===== src/rtl/shift_seq_ctrl_pkg.sv =====
// Shared opcode constants and sequencer state encoding for the shift-register block.
// Pure definitions: no latency, no flow control.
package shift_seq_ctrl_pkg;

    localparam logic [2:0] OP_CLR  = 3'b000;
    localparam logic [2:0] OP_SET1 = 3'b001;
    localparam logic [2:0] OP_SRL  = 3'b010;
    localparam logic [2:0] OP_SLL  = 3'b011;
    localparam logic [2:0] OP_SRA  = 3'b100;
    localparam logic [2:0] OP_SIN  = 3'b101;
    localparam logic [2:0] OP_ROR  = 3'b110;
    localparam logic [2:0] OP_ROL  = 3'b111;

    typedef enum logic [1:0] {
        IDLE    = 2'd0,
        ONESHOT = 2'd1,
        RUN     = 2'd2,
        FIN     = 2'd3
    } state_t;

    // clr/set1 act once and ignore the step count
    function automatic logic is_oneshot(input logic [2:0] op);
        return (op == OP_CLR) || (op == OP_SET1);
    endfunction

endpackage


===== src/rtl/shift_tick_div.sv =====
// Step-rate divider: free-runs 0..TICK_DIV-1 while en, tc high in the terminal cycle.
// tc is combinational from the count; clr wins over en; no backpressure.
module shift_tick_div #(
    parameter int TICK_DIV = 10000000,
    parameter int DIV_W    = 24
) (
    input  logic clk,
    input  logic rst_n,
    input  logic clr,
    input  logic en,
    output logic tc
);

    localparam logic [DIV_W-1:0] LAST = DIV_W'(TICK_DIV - 1);

    logic [DIV_W-1:0] cnt;

    assign tc = en && (cnt == LAST);

    always_ff @(posedge clk or negedge rst_n) begin
        if (!rst_n) begin
            cnt <= '0;
        end else if (clr) begin
            cnt <= '0;
        end else if (en) begin
            cnt <= tc ? '0 : cnt + DIV_W'(1);
        end
    end

endmodule


===== src/rtl/shift_seq_ctrl.sv =====
// Command sequencer driving the 8-bit shift datapath; one command in flight, first step
// TICK_DIV cycles after accept (clr/set1: next cycle); cmd_ready low until back in IDLE.
module shift_seq_ctrl
    import shift_seq_ctrl_pkg::*;
#(
    parameter int TICK_DIV = 10000000,
    parameter int CNT_W    = 8,
    parameter int DIV_W    = 24
) (
    input  logic             clk,
    input  logic             rst_n,
    input  logic             cmd_valid,
    output logic             cmd_ready,
    input  logic [2:0]       cmd_op,
    input  logic [CNT_W-1:0] cmd_cnt,
    input  logic [7:0]       cmd_data,
    input  logic             abort,
    output logic [2:0]       sh_ctrl,
    output logic             sh_en,
    output logic             sh_din,
    output logic             busy,
    output logic             done
);

    state_t           state;
    logic [2:0]       op_q;
    logic [CNT_W-1:0] cnt_q;
    logic [CNT_W-1:0] step_q;
    logic [CNT_W-1:0] step_nxt;
    logic [7:0]       data_q;
    logic [2:0]       bit_idx;
    logic             accept;
    logic             run_en;
    logic             tick_tc;
    logic             fire;
    logic             last_step;

    assign accept    = cmd_valid && cmd_ready;
    assign run_en    = (state == RUN);
    assign step_nxt  = step_q + CNT_W'(1);
    assign last_step = (cnt_q != '0) && (step_nxt == cnt_q);

    shift_tick_div #(
        .TICK_DIV (TICK_DIV),
        .DIV_W    (DIV_W)
    ) u_tick_div (
        .clk   (clk),
        .rst_n (rst_n),
        .clr   (accept),
        .en    (run_en),
        .tc    (tick_tc)
    );

    // abort suppresses a strobe in the very cycle it is seen
    assign fire    = !abort && ((state == ONESHOT) || (run_en && tick_tc));
    assign sh_en   = fire;
    assign sh_ctrl = op_q;
    assign sh_din  = (op_q == OP_SIN) ? data_q[bit_idx] : 1'b0;

    always_ff @(posedge clk or negedge rst_n) begin
        if (!rst_n) begin
            state     <= IDLE;
            op_q      <= OP_CLR;
            cnt_q     <= '0;
            data_q    <= '0;
            step_q    <= '0;
            bit_idx   <= '0;
            busy      <= 1'b0;
            done      <= 1'b0;
            cmd_ready <= 1'b1;
        end else begin
            done <= 1'b0;
            case (state)
                IDLE: begin
                    if (accept) begin
                        op_q      <= cmd_op;
                        cnt_q     <= cmd_cnt;
                        data_q    <= cmd_data;
                        step_q    <= '0;
                        bit_idx   <= '0;
                        busy      <= 1'b1;
                        cmd_ready <= 1'b0;
                        state     <= is_oneshot(cmd_op) ? ONESHOT : RUN;
                    end
                end
                ONESHOT: begin
                    busy  <= 1'b0;
                    done  <= 1'b1;
                    state <= FIN;
                end
                RUN: begin
                    if (abort) begin
                        busy  <= 1'b0;
                        done  <= 1'b1;
                        state <= FIN;
                    end else if (fire) begin
                        // continuous mode (cnt=0) lets the step counter wrap
                        step_q  <= step_nxt;
                        bit_idx <= bit_idx + 3'd1;
                        if (last_step) begin
                            busy  <= 1'b0;
                            done  <= 1'b1;
                            state <= FIN;
                        end
                    end
                end
                FIN: begin
                    cmd_ready <= 1'b1;
                    state     <= IDLE;
                end
                default: begin
                    busy      <= 1'b0;
                    cmd_ready <= 1'b1;
                    state     <= IDLE;
                end
            endcase
        end
    end

endmodule


===== config.mk =====
export PLATFORM = ihp-sg13g2
export DESIGN_NAME = shift_seq_ctrl
export DESIGN_NICKNAME = d
export VERILOG_FILES = /design/src/rtl/shift_seq_ctrl_pkg.sv /design/src/rtl/shift_tick_div.sv /design/src/rtl/shift_seq_ctrl.sv
export SDC_FILE = /design/constraint.sdc
export NUM_CORES = 1
export LEC_CHECK = 0
export BUFFER_PORTS_ARGS = -buffer_cell sg13g2_buf_2
export CORE_MARGIN = 18
export CORE_UTILIZATION = 53
export DETAILED_ROUTE_END_ITERATION = 8
export HOLD_SLACK_MARGIN = 0.12
export PLACE_DENSITY = 0.77
export SLEW_MARGIN = 20
export SYNTH_ARGS = -nofsm -noshare
export SYNTH_HDL_FRONTEND = slang
export SYNTH_SLANG_ARGS = --single-unit

===== constraint.sdc =====
create_clock -name clk -period 1.8 [get_ports clk]
set_clock_uncertainty 0.2 [all_clocks]
set_input_delay 0.54 -clock clk [delete_from_list [all_inputs] [get_ports clk]]
set_output_delay 0.54 -clock clk [all_outputs]
set_load 0.01 [all_outputs]

===== ihp-sg13g2_excerpts/config.mk =====
# Excerpt of ihp-sg13g2/config.mk
# The design's config.mk overrides what is set with ?=.
export DONT_USE_CELLS += \
sg13g2_lgcp_1 \
sg13g2_sighold \
sg13g2_slgcp_1 \
sg13g2_dfrbp_2
export IO_PLACER_V ?= Metal2
export IO_PLACER_H ?= Metal3
export CORE_MARGIN ?= 17.5
export PLACE_DENSITY ?= 0.65
export MIN_ROUTING_LAYER    ?= Metal2
export MAX_ROUTING_LAYER    ?= Metal5

===== ihp-sg13g2_excerpts/tech.lef =====
# Excerpt of ihp-sg13g2/lef/sg13g2_tech.lef
LAYER Metal2
  TYPE ROUTING ;
  DIRECTION VERTICAL ;
  PITCH 0.48 ;
  WIDTH 0.20 ;
END Metal2
LAYER Metal3
  TYPE ROUTING ;
  DIRECTION HORIZONTAL ;
  PITCH 0.42 ;
  WIDTH 0.20 ;
END Metal3
LAYER Metal4
  TYPE ROUTING ;
  DIRECTION VERTICAL ;
  PITCH 0.48 ;
  WIDTH 0.20 ;
END Metal4
LAYER Metal5
  TYPE ROUTING ;
  DIRECTION HORIZONTAL ;
  PITCH 0.42 ;
  WIDTH 0.20 ;
END Metal5
# Excerpt of ihp-sg13g2/lef/sg13g2_stdcell.lef
SITE CoreSite
  CLASS CORE ;
  SIZE 0.48 BY 3.78 ;
END CoreSite

===== ihp-sg13g2_excerpts/setRC.tcl =====
# Excerpt of ihp-sg13g2/setRC.tcl
# kohm/um and pF/um, for estimates until the routed wires are extracted.
set_layer_rc -layer Metal2 -resistance 2.53519E-03 -capacitance 1.69121E-04
set_layer_rc -layer Metal3 -resistance 1.54329E-03 -capacitance 1.82832E-04
set_layer_rc -layer Metal4 -resistance 6.31424E-04 -capacitance 1.66454E-04
set_layer_rc -layer Metal5 -resistance 6.84051E-04 -capacitance 8.57431E-05
set_wire_rc -signal -resistance 2.07259E-03 -capacitance 1.73072E-04
set_wire_rc -clock -resistance 2.48603E-03 -capacitance 1.44812E-04

===== ihp-sg13g2_excerpts/cells.lib =====
/* An excerpt, not the whole library; the values are those that the flow read. It holds, for a
   selection of cell families, the type with the most total area after synthesis of run 1. It also
   covers part of the worst setup path after layout of run 1. Some of that path's arcs have their
   delay table, with only the index points near the path's slews and loads. Where several tables fit
   an arc's edges, the slowest sets its delay; tables that set no delay on this path are left out.
   Other cells, attributes and tables are omitted. */
/* ihp-sg13g2/lib/sg13g2_stdcell_typ_1p20V_25C.lib */
library (sg13g2_stdcell_typ_1p20V_25C) {
  delay_model : table_lookup;
  capacitive_load_unit (1,pf);
  leakage_power_unit : "1pW";
  time_unit : "1ns";
  voltage_unit : "1V";
  input_threshold_pct_fall : 50;
  input_threshold_pct_rise : 50;
  nom_temperature : 25;
  nom_voltage : 1.2;
  output_threshold_pct_fall : 50;
  output_threshold_pct_rise : 50;
  slew_lower_threshold_pct_fall : 20;
  slew_lower_threshold_pct_rise : 20;
  slew_upper_threshold_pct_fall : 80;
  slew_upper_threshold_pct_rise : 80;
  operating_conditions (sg13g2_stdcell_typ_1p20V_25C) {
    process : 1;
    temperature : 25;
    voltage : 1.2;
  }
  lu_table_template (TIMING_DELAY_7x7ds1) {
    variable_1 : input_net_transition;
    variable_2 : total_output_net_capacitance;
  }
  cell (sg13g2_buf_2) {
    area : 9.072;
    pin (X) {
      direction : "output";
      function : "A";
      timing () {
        related_pin : "A";
        timing_sense : positive_unate;
        timing_type : combinational;
        cell_rise (TIMING_DELAY_7x7ds1) {
          index_1 ("0.0966, 0.174, 0.3294");
          index_2 ("0.001, 0.0468");
          values ( \
            "0.0935084, 0.164723", \
            "0.117733, 0.190429", \
            "0.152792, 0.229717" \
          );
        }
      }
    }
    pin (A) {
      direction : "input";
      capacitance : 0.00261926;
    }
  }
  cell (sg13g2_dfrbpq_1) {
    area : 48.9888;
    cell_leakage_power : 510.516;
    pin (Q) {
      direction : "output";
      function : "IQ";
    }
    pin (CLK) {
      direction : "input";
      capacitance : 0.00276968;
    }
    pin (D) {
      direction : "input";
      capacitance : 0.00141962;
    }
    pin (RESET_B) {
      direction : "input";
      capacitance : 0.00508666;
    }
    ff (IQ,IQN) {
      clear : "RESET_B'";
      clocked_on : "CLK";
      next_state : "D";
    }
  }
  cell (sg13g2_dfrbpq_2) {
    area : 50.8032;
    pin (Q) {
      direction : "output";
      function : "IQ";
      timing () {
        related_pin : "CLK";
        timing_sense : non_unate;
        timing_type : rising_edge;
        cell_fall (TIMING_DELAY_7x7ds1) {
          index_1 ("0.0186, 0.0966");
          index_2 ("0.001, 0.0468, 0.078");
          values ( \
            "0.166796, 0.229169, 0.264228", \
            "0.204373, 0.266674, 0.301771" \
          );
        }
      }
    }
    pin (CLK) {
      direction : "input";
      capacitance : 0.00277906;
    }
    pin (D) {
      direction : "input";
      capacitance : 0.00142328;
    }
    pin (RESET_B) {
      direction : "input";
      capacitance : 0.00513072;
    }
    ff (IQ,IQN) {
      clear : "RESET_B'";
      clocked_on : "CLK";
      next_state : "D";
    }
  }
  cell (sg13g2_mux2_1) {
    area : 18.144;
    cell_leakage_power : 246.339;
    pin (X) {
      direction : "output";
      function : "(!S*A0)+(S*A1)";
    }
    pin (A0) {
      direction : "input";
      capacitance : 0.00278055;
    }
    pin (A1) {
      direction : "input";
      capacitance : 0.00288461;
    }
    pin (S) {
      direction : "input";
      capacitance : 0.00505031;
    }
  }
  cell (sg13g2_nand4_1) {
    area : 10.8864;
    pin (Y) {
      direction : "output";
      function : "!(A*B*C*D)";
      timing () {
        related_pin : "B";
        timing_sense : negative_unate;
        timing_type : combinational;
        cell_fall (TIMING_DELAY_7x7ds1) {
          index_1 ("0.0186, 0.0966, 0.174");
          index_2 ("0.001, 0.0234");
          values ( \
            "0.0712232, 0.249198", \
            "0.0971045, 0.281225", \
            "0.115536, 0.311595" \
          );
        }
      }
    }
    pin (A) {
      direction : "input";
      capacitance : 0.00287103;
    }
    pin (B) {
      direction : "input";
      capacitance : 0.00301034;
    }
    pin (C) {
      direction : "input";
      capacitance : 0.00302907;
    }
    pin (D) {
      direction : "input";
      capacitance : 0.00299934;
    }
  }
  cell (sg13g2_nor2_1) {
    area : 7.2576;
    cell_leakage_power : 82.9235;
    pin (Y) {
      direction : "output";
      function : "!(A+B)";
    }
    pin (A) {
      direction : "input";
      capacitance : 0.00304068;
    }
    pin (B) {
      direction : "input";
      capacitance : 0.00291906;
    }
  }
  cell (sg13g2_nor4_2) {
    area : 21.7728;
    pin (Y) {
      direction : "output";
      function : "!(A+B+C+D)";
      timing () {
        related_pin : "A";
        timing_sense : negative_unate;
        timing_type : combinational;
        cell_rise (TIMING_DELAY_7x7ds1) {
          index_1 ("0.0186, 0.0966");
          index_2 ("0.001, 0.0468");
          values ( \
            "0.111204, 0.386114", \
            "0.13666, 0.41212" \
          );
        }
      }
    }
    pin (A) {
      direction : "input";
      capacitance : 0.00575888;
    }
    pin (B) {
      direction : "input";
      capacitance : 0.00571716;
    }
    pin (C) {
      direction : "input";
      capacitance : 0.00567206;
    }
    pin (D) {
      direction : "input";
      capacitance : 0.00553397;
    }
  }
  cell (sg13g2_o21ai_1) {
    area : 9.072;
    cell_leakage_power : 126.64;
    pin (Y) {
      direction : "output";
      function : "!((A1+A2)*B1)";
      timing () {
        related_pin : "B1";
        timing_sense : negative_unate;
        timing_type : combinational;
        when : "(!A1 * A2)";
        cell_rise (TIMING_DELAY_7x7ds1) {
          index_1 ("0.0186, 0.0966");
          index_2 ("0.001, 0.0234, 0.039");
          values ( \
            "0.0262113, 0.103863, 0.156151", \
            "0.049992, 0.147256, 0.200681" \
          );
        }
      }
    }
    pin (A1) {
      direction : "input";
      capacitance : 0.00337155;
    }
    pin (A2) {
      direction : "input";
      capacitance : 0.0033406;
    }
    pin (B1) {
      direction : "input";
      capacitance : 0.00320963;
    }
  }
  cell (sg13g2_or4_1) {
    area : 14.5152;
    pin (X) {
      direction : "output";
      function : "(A+B+C+D)";
      timing () {
        related_pin : "B";
        timing_sense : positive_unate;
        timing_type : combinational;
        cell_fall (TIMING_DELAY_7x7ds1) {
          index_1 ("0.0186, 0.0966, 0.174, 0.3294");
          index_2 ("0.001, 0.0234, 0.039");
          values ( \
            "0.181325, 0.268258, 0.309495", \
            "0.207851, 0.294941, 0.336359", \
            "0.227657, 0.315357, 0.35701", \
            "0.258387, 0.349032, 0.391333" \
          );
        }
      }
    }
    pin (A) {
      direction : "input";
      capacitance : 0.00258785;
    }
    pin (B) {
      direction : "input";
      capacitance : 0.00249715;
    }
    pin (C) {
      direction : "input";
      capacitance : 0.00246439;
    }
    pin (D) {
      direction : "input";
      capacitance : 0.00238229;
    }
  }
}

== The excerpt's cells in the synthesized netlist of run 1 ==
Cells by type
  dfrbpq_1: count 59, area 2890.3 um^2
  mux2_1: count 20, area 362.9 um^2
  o21ai_1: count 33, area 299.4 um^2
  nor2_1: count 37, area 268.5 um^2
  nand4_1: count 16, area 174.2 um^2
  or4_1: count 2, area 29.0 um^2
  buf_2: count 2, area 18.1 um^2
  types not in the excerpt (22): count 155, area 1607.5 um^2
  all cells: count 324, area 5650.0 um^2

== Worst setup path after layout of run 1, arc by arc ==
Loads are pin plus wire capacitance. Wire resistance can move a delay away from a plain table lookup.
Launch
  kind: reg2out
  launch clock arrival: 0.3304 ns
Arcs
  dfrbpq_2: pins CLK->Q, transitions rise->fall, wire delay to the input 0.0000 ns, input slew 0.0330 ns, load capacitance 0.0124 pF, arc delay 0.1892 ns, output arrival 0.5196 ns
  nor4_2: pins A->Y, transitions fall->rise, wire delay to the input 0.0002 ns, input slew 0.0323 ns, load capacitance 0.0069 pF, arc delay 0.1511 ns, output arrival 0.6709 ns
  nand4_1: pins B->Y, transitions rise->fall, wire delay to the input 0.0001 ns, input slew 0.1194 ns, load capacitance 0.0112 pF, arc delay 0.1876 ns, output arrival 0.8585 ns
  or4_1: pins B->X, transitions fall->fall, wire delay to the input 0.0002 ns, input slew 0.1587 ns, load capacitance 0.0098 pF, arc delay 0.2581 ns, output arrival 1.1167 ns
  o21ai_1: pins B1->Y, transitions fall->rise, wire delay to the input 0.0001 ns, input slew 0.0628 ns, load capacitance 0.0060 pF, arc delay 0.0596 ns, output arrival 1.1765 ns
  buf_2: pins A->X, transitions rise->rise, wire delay to the input 0.0001 ns, input slew 0.1034 ns, load capacitance 0.0129 pF, arc delay 0.1141 ns, output arrival 1.2906 ns
At the end point
  data arrival time: 1.2908 ns
  required time: 1.0600 ns
  slack: -0.2308 ns

==> flow_metrics.py, run 1 <==
metrics = {
    "synthesis": {
        "synth_comb_area_leader": "simple AND/OR/NAND/NOR gates",
        "yosys.area_share.xor_xnor": 0.0591,
        "postSynthAreaPerCell_um2": 17.4,
        "syn_area_um2": 5650,
        "synth_compound_area_frac": 0.0886,
        "synth_area_leaders": "dfrbpq_1, mux2_1, o21ai_1",
        "yosysWarnings": 1,
        "synth_cells": 324,
        "synth_area_leader_cell": "dfrbpq_1",
        "synth_top_area_share": 0.512,
        "ys_seq_area_frac": 0.512,
        "yosys_register_bits": 59,
        "synth_nets": 347,
        "yosys.area_share.simple": 0.234,
        "synthMuxAreaShare": 0.0777,
        "yosysUniqueCellTypes": 29,
    },
    "pwr": {
        "ir_drop_mv": 5.86,
        "p_leak_nw": 274,
        "cellPowerDensity_nw_per_um2": 656,
    },
    "layout": {
        "utilization": 0.648,
        "drive_gt1_frac": 0.176,
        "final_cell_mix": "buf_1, dfrbpq_1, nor2_1",
        "final_common_cell": "buf_1",
        "diodes": 0,
        "design_area_um2": 6790,
        "nFillCells": 508,
        "area_growth_pct": 20.2,
        "nets": 445,
    },
    "placement": {
        "io_buffers": 30,
        "place.gp.congestion": 0.526,
        "placed_area_um2": 6120,
        "place_ws_ns": 0.0454,
        "place_hpwl_mm": 7.10,
    },
    "routing": {
        "via_per_inst": 6.18,
        "drc": 0,
        "first_iter_violations": 197,
        "dr_wl_metal4_um": 215,
        "wirelength_mm": 10.0,
        "ant_nets": 0,
        "route.metal3.wl_mm": 4.39,
        "drtPass1Iterations": 4,
        "wl_metal2_mm": 5.42,
        "post_drt_wl_per_cell_um": 23.6,
        "num_vias": 2627,
    },
    "clocking": {
        "insertion_delay_ns": 0.33,
        "cts_inserted_buffers": 17,
        "clockBufferDepth": 2,
        "cts_tree": "built",
        "clkTransAtPathRegs_ns": 0.03,
        "clock_sinks": 59,
        "htreeDepth": 4,
        "root_buffer": "buf_4",
    },
    "floorplanning": {
        "io_pins": 31,
        "core_area_um2": 10500,
        "start_util": 0.539,
        "tap_cells": 0,
        "die-area_um2": 19400,
        "die-height_um": 139,
        "die_w_um": 139,
        "num_rows": 27,
    },
    "sta": {
        "slew-limit-headroom": 0.898,
        "min_period_ns": 2.03,
        "hold_viol": 0,
        "setup_viol": 1,
        "worst_pin_slew_ns": 0.255,
        "rsz0062_at_grt": "yes",
        "max_freq_ghz": 0.492,
        "drv_fanout": 1,
        "finalCritPeriodShare": 1.13,
        "fin_ws_ns": -0.231,
        "maxSlewViolCount": 0,
    },
    "critical_path": {
        "end_kind": "primary output",
        "worstPathArrival_ns": 1.29,
        "required_ns": 1.06,
        "start_kind": "register",
        "critPathKind": "reg -> out",
        "path_max_fanout": 2,
    },
    "run": {
        "maxCapViolations": 0,
    },
    "run_status": {
        "violations": "max-fanout violations, negative setup slack",
        "status": "finished with violations",
    },
    "global_routing": {
        "grt_overflow": 0,
        "grt_first_pass_wirelength_mm": 16.1,
        "grt_pass1_vias": 2717,
        "grtUsageTotal": 0.0739,
        "antenna_found_initial": 0,
        "grt_max_degree": 17,
    },
    "worst_hold_path": {
        "hold_class": "reg -> reg",
    },
}
where the power goes:
part,internal [mW],total (mW),switching [mW]
logic,0.500,0.973,0.473
clock network,0.676,1.06,0.379
registers,2.26,2.43,0.171
total,3.43,4.46,1.02
path summary, 6_finish.rpt:
| check | from | end | slack, ns | depth (start not counted) |
|---|---|---|---|---|
| max reg2reg | u_tick_div.cnt[16]$_DFFE_PN0P_ | step_q[7]$_DFFE_PN0P_ | 0.06 | 9 |
| max in group asynchronous | rst_n | state[1]$_DFFE_PN0P_ | 0.78 | 3 |
| max | u_tick_div.cnt[16]$_DFFE_PN0P_ | sh_en | -0.23 | 5 |
| min | data_q[7]$_DFFE_PN0P_ | data_q[7]$_DFFE_PN0P_ | 0.12 | 1 |
| min in group asynchronous | rst_n | data_q[0]$_DFFE_PN0P_ | 0.33 | 2 |
| min reg2reg | data_q[7]$_DFFE_PN0P_ | data_q[7]$_DFFE_PN0P_ | 0.12 | 1 |
repair_timing:
item,CTS,global route
endpoints found under the setup margin,2,8
endpoints found under the hold margin,3,0
setup buffers,18,6
hold buffers,3,0
pin swaps,9,6
gates resized for setup,17,6
metal layers:
layer	part of all wire	track usage	up-vias
Metal2	0.54	0.187	1189
Metal1	-	-	1395
Metal3	0.44	0.117	43
Metal4	0.021	0.000486	0
Metal5	0	0	-
synth_stat cells:
library cell  count
or4_1             2
buf_2             2
mux4_1            2
nor4_1            6
inv_1            11
buf_4             2
nand2_1          16
or2_1             4
xor2_1           10
nand4_1          16
o21ai_1          33
nand3b_1          9
nor3_2            1
and3_1            5
a22oi_1           1
nor2b_1           8
a221oi_1          1
nand2b_1         11
and2_1            6
and4_1            2
a21oi_1          18
xnor2_1          13
nor2_1           37
a21o_1            1
mux2_1           20
nor3_1           10
buf_1             8
dfrbpq_1         59
nand3_1          10
critical path, stage by stage (launching register included):
cell	delay, ns
dfrbpq_2	0.19
nor4_2	0.15
nand4_1	0.19
or4_1	0.26
o21ai_1	0.06
buf_2	0.11
logic make-up (layout without fill, tap and decap cells):
logic type	count (synthesis)	in the layout
simple gates	143	143
flops	59	59
compound gates	54	54
xor+xnor	23	23
buf+inv	23	124
mux	22	22
state kept, by name, summed over array words and instances (netlist names):
| signal | flops |
|---|---|
| busy | 1 |
| sh_ctrl | 3 |
| done | 1 |
| state | 2 |
| step_q | 8 |
| cmd_ready | 1 |
| u_tick_div.cnt | 24 |
| bit_idx | 3 |
| cnt_q | 8 |
| data_q | 8 |
final cells by class:
cell class | instances | area, um^2 | area share
Sequential cell | 59 | 2910 | 0.429
Multi-Input combinational cell | 242 | 2630 | 0.388
Timing Repair Buffer | 91 | 764 | 0.112
Clock buffer | 17 | 392 | 0.0577
Inverter | 11 | 59.9 | 0.00882
Clock inverter | 5 | 27.2 | 0.00401
metrics by stage:
step / instances / TNS (ns) / total power, mW / hold WS, ns
floorplan: 324 / 0 / 3.03 / 0.0875
global placement: 381 / 0 / 3.30 / 0.101
detailed placement: 381 / 0 / 3.33 / 0.113
CTS: 424 / -0.243 / 4.48 / 0.122
global route: 425 / -0.500 / 4.69 / 0.136
finish: 425 / -0.231 / 4.46 / 0.121
No activity file was read; power rests on OpenSTA's default activity.
==> run 2: changes to the inputs <==
--- a/config.mk
+++ b/config.mk
@@ -6,7 +6,7 @@
 export NUM_CORES = 1
 export LEC_CHECK = 0
 export BUFFER_PORTS_ARGS = -buffer_cell sg13g2_buf_2
-export CORE_MARGIN = 18
+export CORE_MARGIN = 20
 export CORE_UTILIZATION = 53
 export DETAILED_ROUTE_END_ITERATION = 8
 export HOLD_SLACK_MARGIN = 0.12
==> flow_metrics.py, run 2 (synthesized netlist as in run 1, its figures left out) <==
metrics = {
    "pwr": {
        "ir_drop_mv": 4.97,
        "p_sw_frac": 0.228,
        "cellPowerDensity_nw_per_um2": 660,
        "p_leak_nw": 251,
        "pwr-share-clk": 0.237,
        "power_frac_comb": 0.214,
        "intPower_mw": 3.42,
        "seq_power_share": 0.549,
        "p_sw_mw": 1.01,
    },
    "critical_path": {
        "critPathKind": "reg -> out",
        "slowest_stage": "or4_1",
        "critPathBufInv": 1,
        "critPathMaxStageDelay_ns": 0.24,
        "cp_cell_sequence": "nor4_2 > nand4_1 > or4_1 > o21ai_1 > buf_2",
        "worstPathArrival_ns": 1.24,
        "start_kind": "register",
        "required_ns": 1.06,
        "startpoint": "u_tick_div.cnt[16]$_DFFE_PN0P_",
        "end_kind": "primary output",
        "critical-path-top-delay-family": "simple AND/OR/NAND/NOR gates",
        "path_max_fanout": 2,
        "r2r-start": "u_tick_div.cnt[16]$_DFFE_PN0P_",
    },
    "layout": {
        "seq_area_um2": 2910,
        "multi_input_area_um2": 2630,
        "final_common_cell": "dfrbpq_1",
        "top_register": "u_tick_div.cnt",
        "diodes": 0,
        "drive_gt1_frac": 0.170,
        "nets": 437,
        "nFillCells": 488,
        "final_cell_mix": "dfrbpq_1, buf_1, nor2_1",
        "largest_reg_flops": 24,
        "area_growth_pct": 18.9,
    },
    "floorplanning": {
        "core_area_um2": 10100,
        "tap_cells": 0,
        "die-area_um2": 20500,
        "start_util": 0.560,
        "io_pins": 31,
        "num_rows": 26,
        "die_w_um": 143,
        "die-height_um": 143,
    },
    "placement": {
        "place.gp.congestion": 0.543,
        "place_hpwl_mm": 7.52,
        "io_buffers": 30,
        "place_ws_ns": 0.0460,
    },
    "routing": {
        "first_iter_violations": 164,
        "post_drt_wl_per_cell_um": 24.0,
        "via_per_inst": 6.29,
        "drc": 0,
        "wirelength_mm": 10.0,
        "drtPass1Iterations": 4,
        "num_vias": 2624,
        "ant_nets": 0,
    },
    "sta": {
        "rsz0062_at_grt": "yes",
        "tns_ns": -0.181,
        "fin_ws_ns": -0.181,
        "max_freq_ghz": 0.505,
        "hold_viol": 0,
        "worst_pin_slew_ns": 0.262,
        "setup_viol": 1,
        "finalCritPeriodShare": 1.10,
        "drv_fanout": 1,
        "slew-limit-headroom": 0.896,
        "maxSlewViolCount": 0,
        "min_period_ns": 1.98,
    },
    "clocking": {
        "clkTransAtPathRegs_ns": 0.03,
        "clockBufferDepth": 2,
        "htreeDepth": 4,
        "clock_sinks": 59,
        "cts_tree": "built",
        "root_buffer": "buf_4",
        "insertion_delay_ns": 0.33,
        "cts_inserted_buffers": 17,
    },
    "global_routing": {
        "antenna_found_initial": 0,
        "grt_pass1_vias": 2595,
        "grt_max_degree": 17,
        "grt_first_pass_wirelength_mm": 16.0,
        "grt_overflow": 0,
        "grtUsageTotal": 0.0718,
    },
    "run_status": {
        "status": "finished with violations",
        "violations": "max-fanout violations, negative setup slack",
    },
    "run": {
        "maxCapViolations": 0,
    },
    "worst_hold_path": {
        "hp-start": "data_q[3]$_DFFE_PN0P_",
        "hold_class": "reg -> reg",
    },
}
-- run 2: layer usage --
| metal | global-route usage | up-vias | wire length, um |
|---|---|---|---|
| Metal5 | 0 | - | 0 |
| Metal3 | 0.114 | 52 | 4520 |
| Metal1 | - | 1380 | - |
| Metal4 | 0.00208 | 0 | 271 |
| Metal2 | 0.179 | 1192 | 5230 |
-- run 2: repair_timing --
action,4_1_cts,5_1_grt
setup buffers,9,3
resized for setup,16,2
hold buffers,2,0
setup endpoints to repair,2,9
gates cloned,0,0
endpoints found under the hold margin,2,0
pin swaps,7,6
-- run 2: metrics by stage --
step | cell area [um^2] | std cells | hold slack, ns | utilization | power, mW
detailed placement | 6140 | 382 | 0.110 | 0.608 | 3.35
global placement | 6140 | 382 | 0.106 | 0.608 | 3.30
global route | 6720 | 417 | 0.133 | 0.666 | 4.62
finish | 6720 | 417 | 0.117 | 0.666 | 4.44
floorplan | 5650 | 324 | 0.0875 | - | 3.03
CTS | 6700 | 415 | 0.121 | 0.664 | 4.44
-- run 2: power groups by stage --
stage / registers [mW] / logic [mW] / clock network, mW
6_report: 2.43 / 0.950 / 1.05
5_1_grt: 2.47 / 1.03 / 1.13
4_1_cts: 2.43 / 0.943 / 1.07
3_5_place_dp: 2.46 / 0.890 / 0
3_3_place_gp: 2.45 / 0.855 / 0
2_1_floorplan: 2.41 / 0.619 / 0
-- run 2: final timing paths --
kind / to / slack, ns / cells after the start
worst max-delay path: sh_en / -0.18 / 5
worst min-delay path: data_q[3]$_DFFE_PN0P_ / 0.12 / 1
worst max register to register: step_q[6]$_DFFE_PN0P_ / 0.13 / 8
worst min register to register: data_q[3]$_DFFE_PN0P_ / 0.12 / 1
max in group asynchronous: cnt_q[0]$_DFFE_PN0P_ / 0.74 / 3
min in group asynchronous: data_q[0]$_DFFE_PN0P_ / 0.24 / 1
-- run 2: layout make-up --
cell class / instances / area share
sequential: 59 / 0.433
multi-input combinational: 242 / 0.391
timing repair buffer: 83 / 0.105
clock buffer: 17 / 0.0583
inverter: 11 / 0.00891
clock inverter: 5 / 0.00405
==> run 3: changes to the inputs <==
--- a/config.mk
+++ b/config.mk
@@ -6,11 +6,13 @@
 export NUM_CORES = 1
 export LEC_CHECK = 0
 export BUFFER_PORTS_ARGS = -buffer_cell sg13g2_buf_2
+export CORE_ASPECT_RATIO = 1.1
 export CORE_MARGIN = 20
-export CORE_UTILIZATION = 53
+export CORE_UTILIZATION = 54
+export CTS_BUF_LIST = sg13g2_buf_8
 export DETAILED_ROUTE_END_ITERATION = 8
 export HOLD_SLACK_MARGIN = 0.12
-export PLACE_DENSITY = 0.77
+export PLACE_DENSITY = 0.79
 export SLEW_MARGIN = 20
 export SYNTH_ARGS = -nofsm -noshare
 export SYNTH_HDL_FRONTEND = slang
==> constraint.sdc (replaced) <==
create_clock -name clk -period 1.8 [get_ports clk]
set_clock_uncertainty 0.2 [all_clocks]
set_input_delay 0.09 -clock clk [delete_from_list [all_inputs] [get_ports clk]]
set_output_delay 0.09 -clock clk [all_outputs]
set_load 0.01 [all_outputs]
==> flow_metrics.py, run 3 (synthesized netlist as in run 1, its figures left out) <==
metrics = {
    "layout": {
        "largest_reg_flops": 24,
        "nets": 442,
        "top_register": "u_tick_div.cnt",
        "area_growth_pct": 22.1,
        "diodes": 0,
        "final_common_cell": "dfrbpq_1",
        "final_cells": 422,
        "multi_input_area_um2": 2600,
        "final_cell_mix": "dfrbpq_1, nor2_1, o21ai_1",
        "seq_area_um2": 2890,
        "design_area_um2": 6900,
        "drive_gt1_frac": 0.121,
        "nFillCells": 445,
    },
    "global_routing": {
        "grt_max_degree": 17,
        "grt_overflow": 0,
        "grt_first_pass_wirelength_mm": 16.7,
        "grt_pass1_vias": 2630,
        "antenna_found_initial": 0,
        "grtUsageTotal": 0.0741,
    },
    "clocking": {
        "cts_tree": "built",
        "root_buffer": "buf_8",
        "cts_inserted_buffers": 17,
        "insertion_delay_ns": 0.22,
        "clock_sinks": 59,
        "htreeDepth": 4,
        "clockBufferDepth": 2,
        "clkTransAtPathRegs_ns": 0.03,
    },
    "run_status": {
        "violations": "max-fanout violations",
        "status": "finished with violations",
    },
    "routing": {
        "via_per_inst": 6.41,
        "ant_nets": 0,
        "first_iter_violations": 138,
        "num_vias": 2703,
        "drtPass1Iterations": 4,
        "post_drt_wl_per_cell_um": 25.4,
        "wirelength_mm": 10.7,
        "drc": 0,
    },
    "floorplanning": {
        "io_pins": 31,
        "start_util": 0.571,
        "die-area_um2": 20300,
        "core_area_um2": 9900,
        "die_w_um": 138,
        "num_rows": 27,
        "tap_cells": 0,
        "die-height_um": 147,
    },
    "sta": {
        "hold_viol": 0,
        "drv_fanout": 1,
        "finalCritPeriodShare": 0.948,
        "setup_viol": 0,
        "maxSlewViolCount": 0,
        "tns_ns": 0,
        "min_period_ns": 1.71,
        "max_freq_ghz": 0.586,
        "slew-limit-headroom": 0.891,
        "rsz0062_at_grt": "no",
        "worst_pin_slew_ns": 0.274,
        "fin_ws_ns": 0.0935,
    },
    "pwr": {
        "p_sw_frac": 0.229,
        "power_frac_comb": 0.212,
        "seq_power_share": 0.552,
        "intPower_mw": 3.46,
        "ir_drop_mv": 5.54,
        "p_sw_mw": 1.02,
        "p_leak_nw": 235,
        "total_power_mw": 4.48,
        "pwr-share-clk": 0.236,
        "cellPowerDensity_nw_per_um2": 650,
    },
    "run": {
        "maxCapViolations": 0,
    },
    "placement": {
        "io_buffers": 30,
        "place_hpwl_mm": 7.20,
        "place_ws_ns": 0.105,
        "dp_cells": 371,
        "placed_area_um2": 6030,
        "place.gp.congestion": 0.539,
    },
    "critical_path": {
        "worstPathArrival_ns": 1.61,
        "critPathKind": "in -> reg",
        "required_ns": 1.70,
        "path_max_fanout": 8,
        "start_kind": "input pin",
        "end_kind": "register",
        "rrSetupSlack_ns": 0.09,
    },
    "worst_hold_path": {
        "hold_class": "reg -> reg",
    },
}
==> run 3: area by class of cell <==
class,instances,share of cell area
clock buffers,17,0.0581
clock inverters,5,0.00394
inverters,11,0.00868
multi-input cells,242,0.377
flip-flops and latches,59,0.419
repair buffers,88,0.134
==> run 3: through the flow <==
stage	hold WS [ns]	util
global route	0.133	0.697
CTS	0.121	0.694
detailed placement	0.0828	0.609
floorplan	-0.0130	-
finish	0.119	0.697
global placement	0.0783	0.609
==> run 3: timing repair <==
item                       CTS  global route
setup endpoints to repair    0             9
gates resized for setup      0             3
hold endpoints to repair    33             0
setup buffers                0             4
hold buffers                25             0
==> run 3: path summary, 6_finish.rpt <==
check,start,end,cells past startpoint
max,cmd_valid,data_q[3]$_DFFE_PN0P_,8
min,data_q[0]$_DFFE_PN0P_,data_q[0]$_DFFE_PN0P_,1
max reg2reg,u_tick_div.cnt[4]$_DFFE_PN0P_,done$_DFF_PN0_,6
min reg2reg,data_q[0]$_DFFE_PN0P_,data_q[0]$_DFFE_PN0P_,1
max in group asynchronous,rst_n,cnt_q[6]$_DFFE_PN0P_,4
min in group asynchronous,rst_n,data_q[5]$_DFFE_PN0P_,2
==> run 3: power by group through the flow <==
stage,sequential (mW),combinational [mW],clock [mW]
5_1_grt,2.50,1.03,1.13
6_report,2.47,0.952,1.06
3_5_place_dp,2.47,0.850,0
2_1_floorplan,2.41,0.619,0
3_3_place_gp,2.46,0.823,0
4_1_cts,2.46,0.914,1.07
==> run 3: layer usage <==
layer | GRT usage | share of wire | routed length, um
Metal5 | 0 | 0.0021 | 23
Metal4 | 0.00140 | 0.046 | 493
Metal3 | 0.105 | 0.40 | 4280
Metal2 | 0.204 | 0.55 | 5900
==> run 3: critical path, cell delays in order <==
cell,delay [ns]
dlygate4sd3_1,0.36
buf_2,0.08
nor2b_1,0.08
nand2_1,0.06
buf_1,0.17
buf_2,0.19
mux2_1,0.18
dlygate4sd3_1,0.38
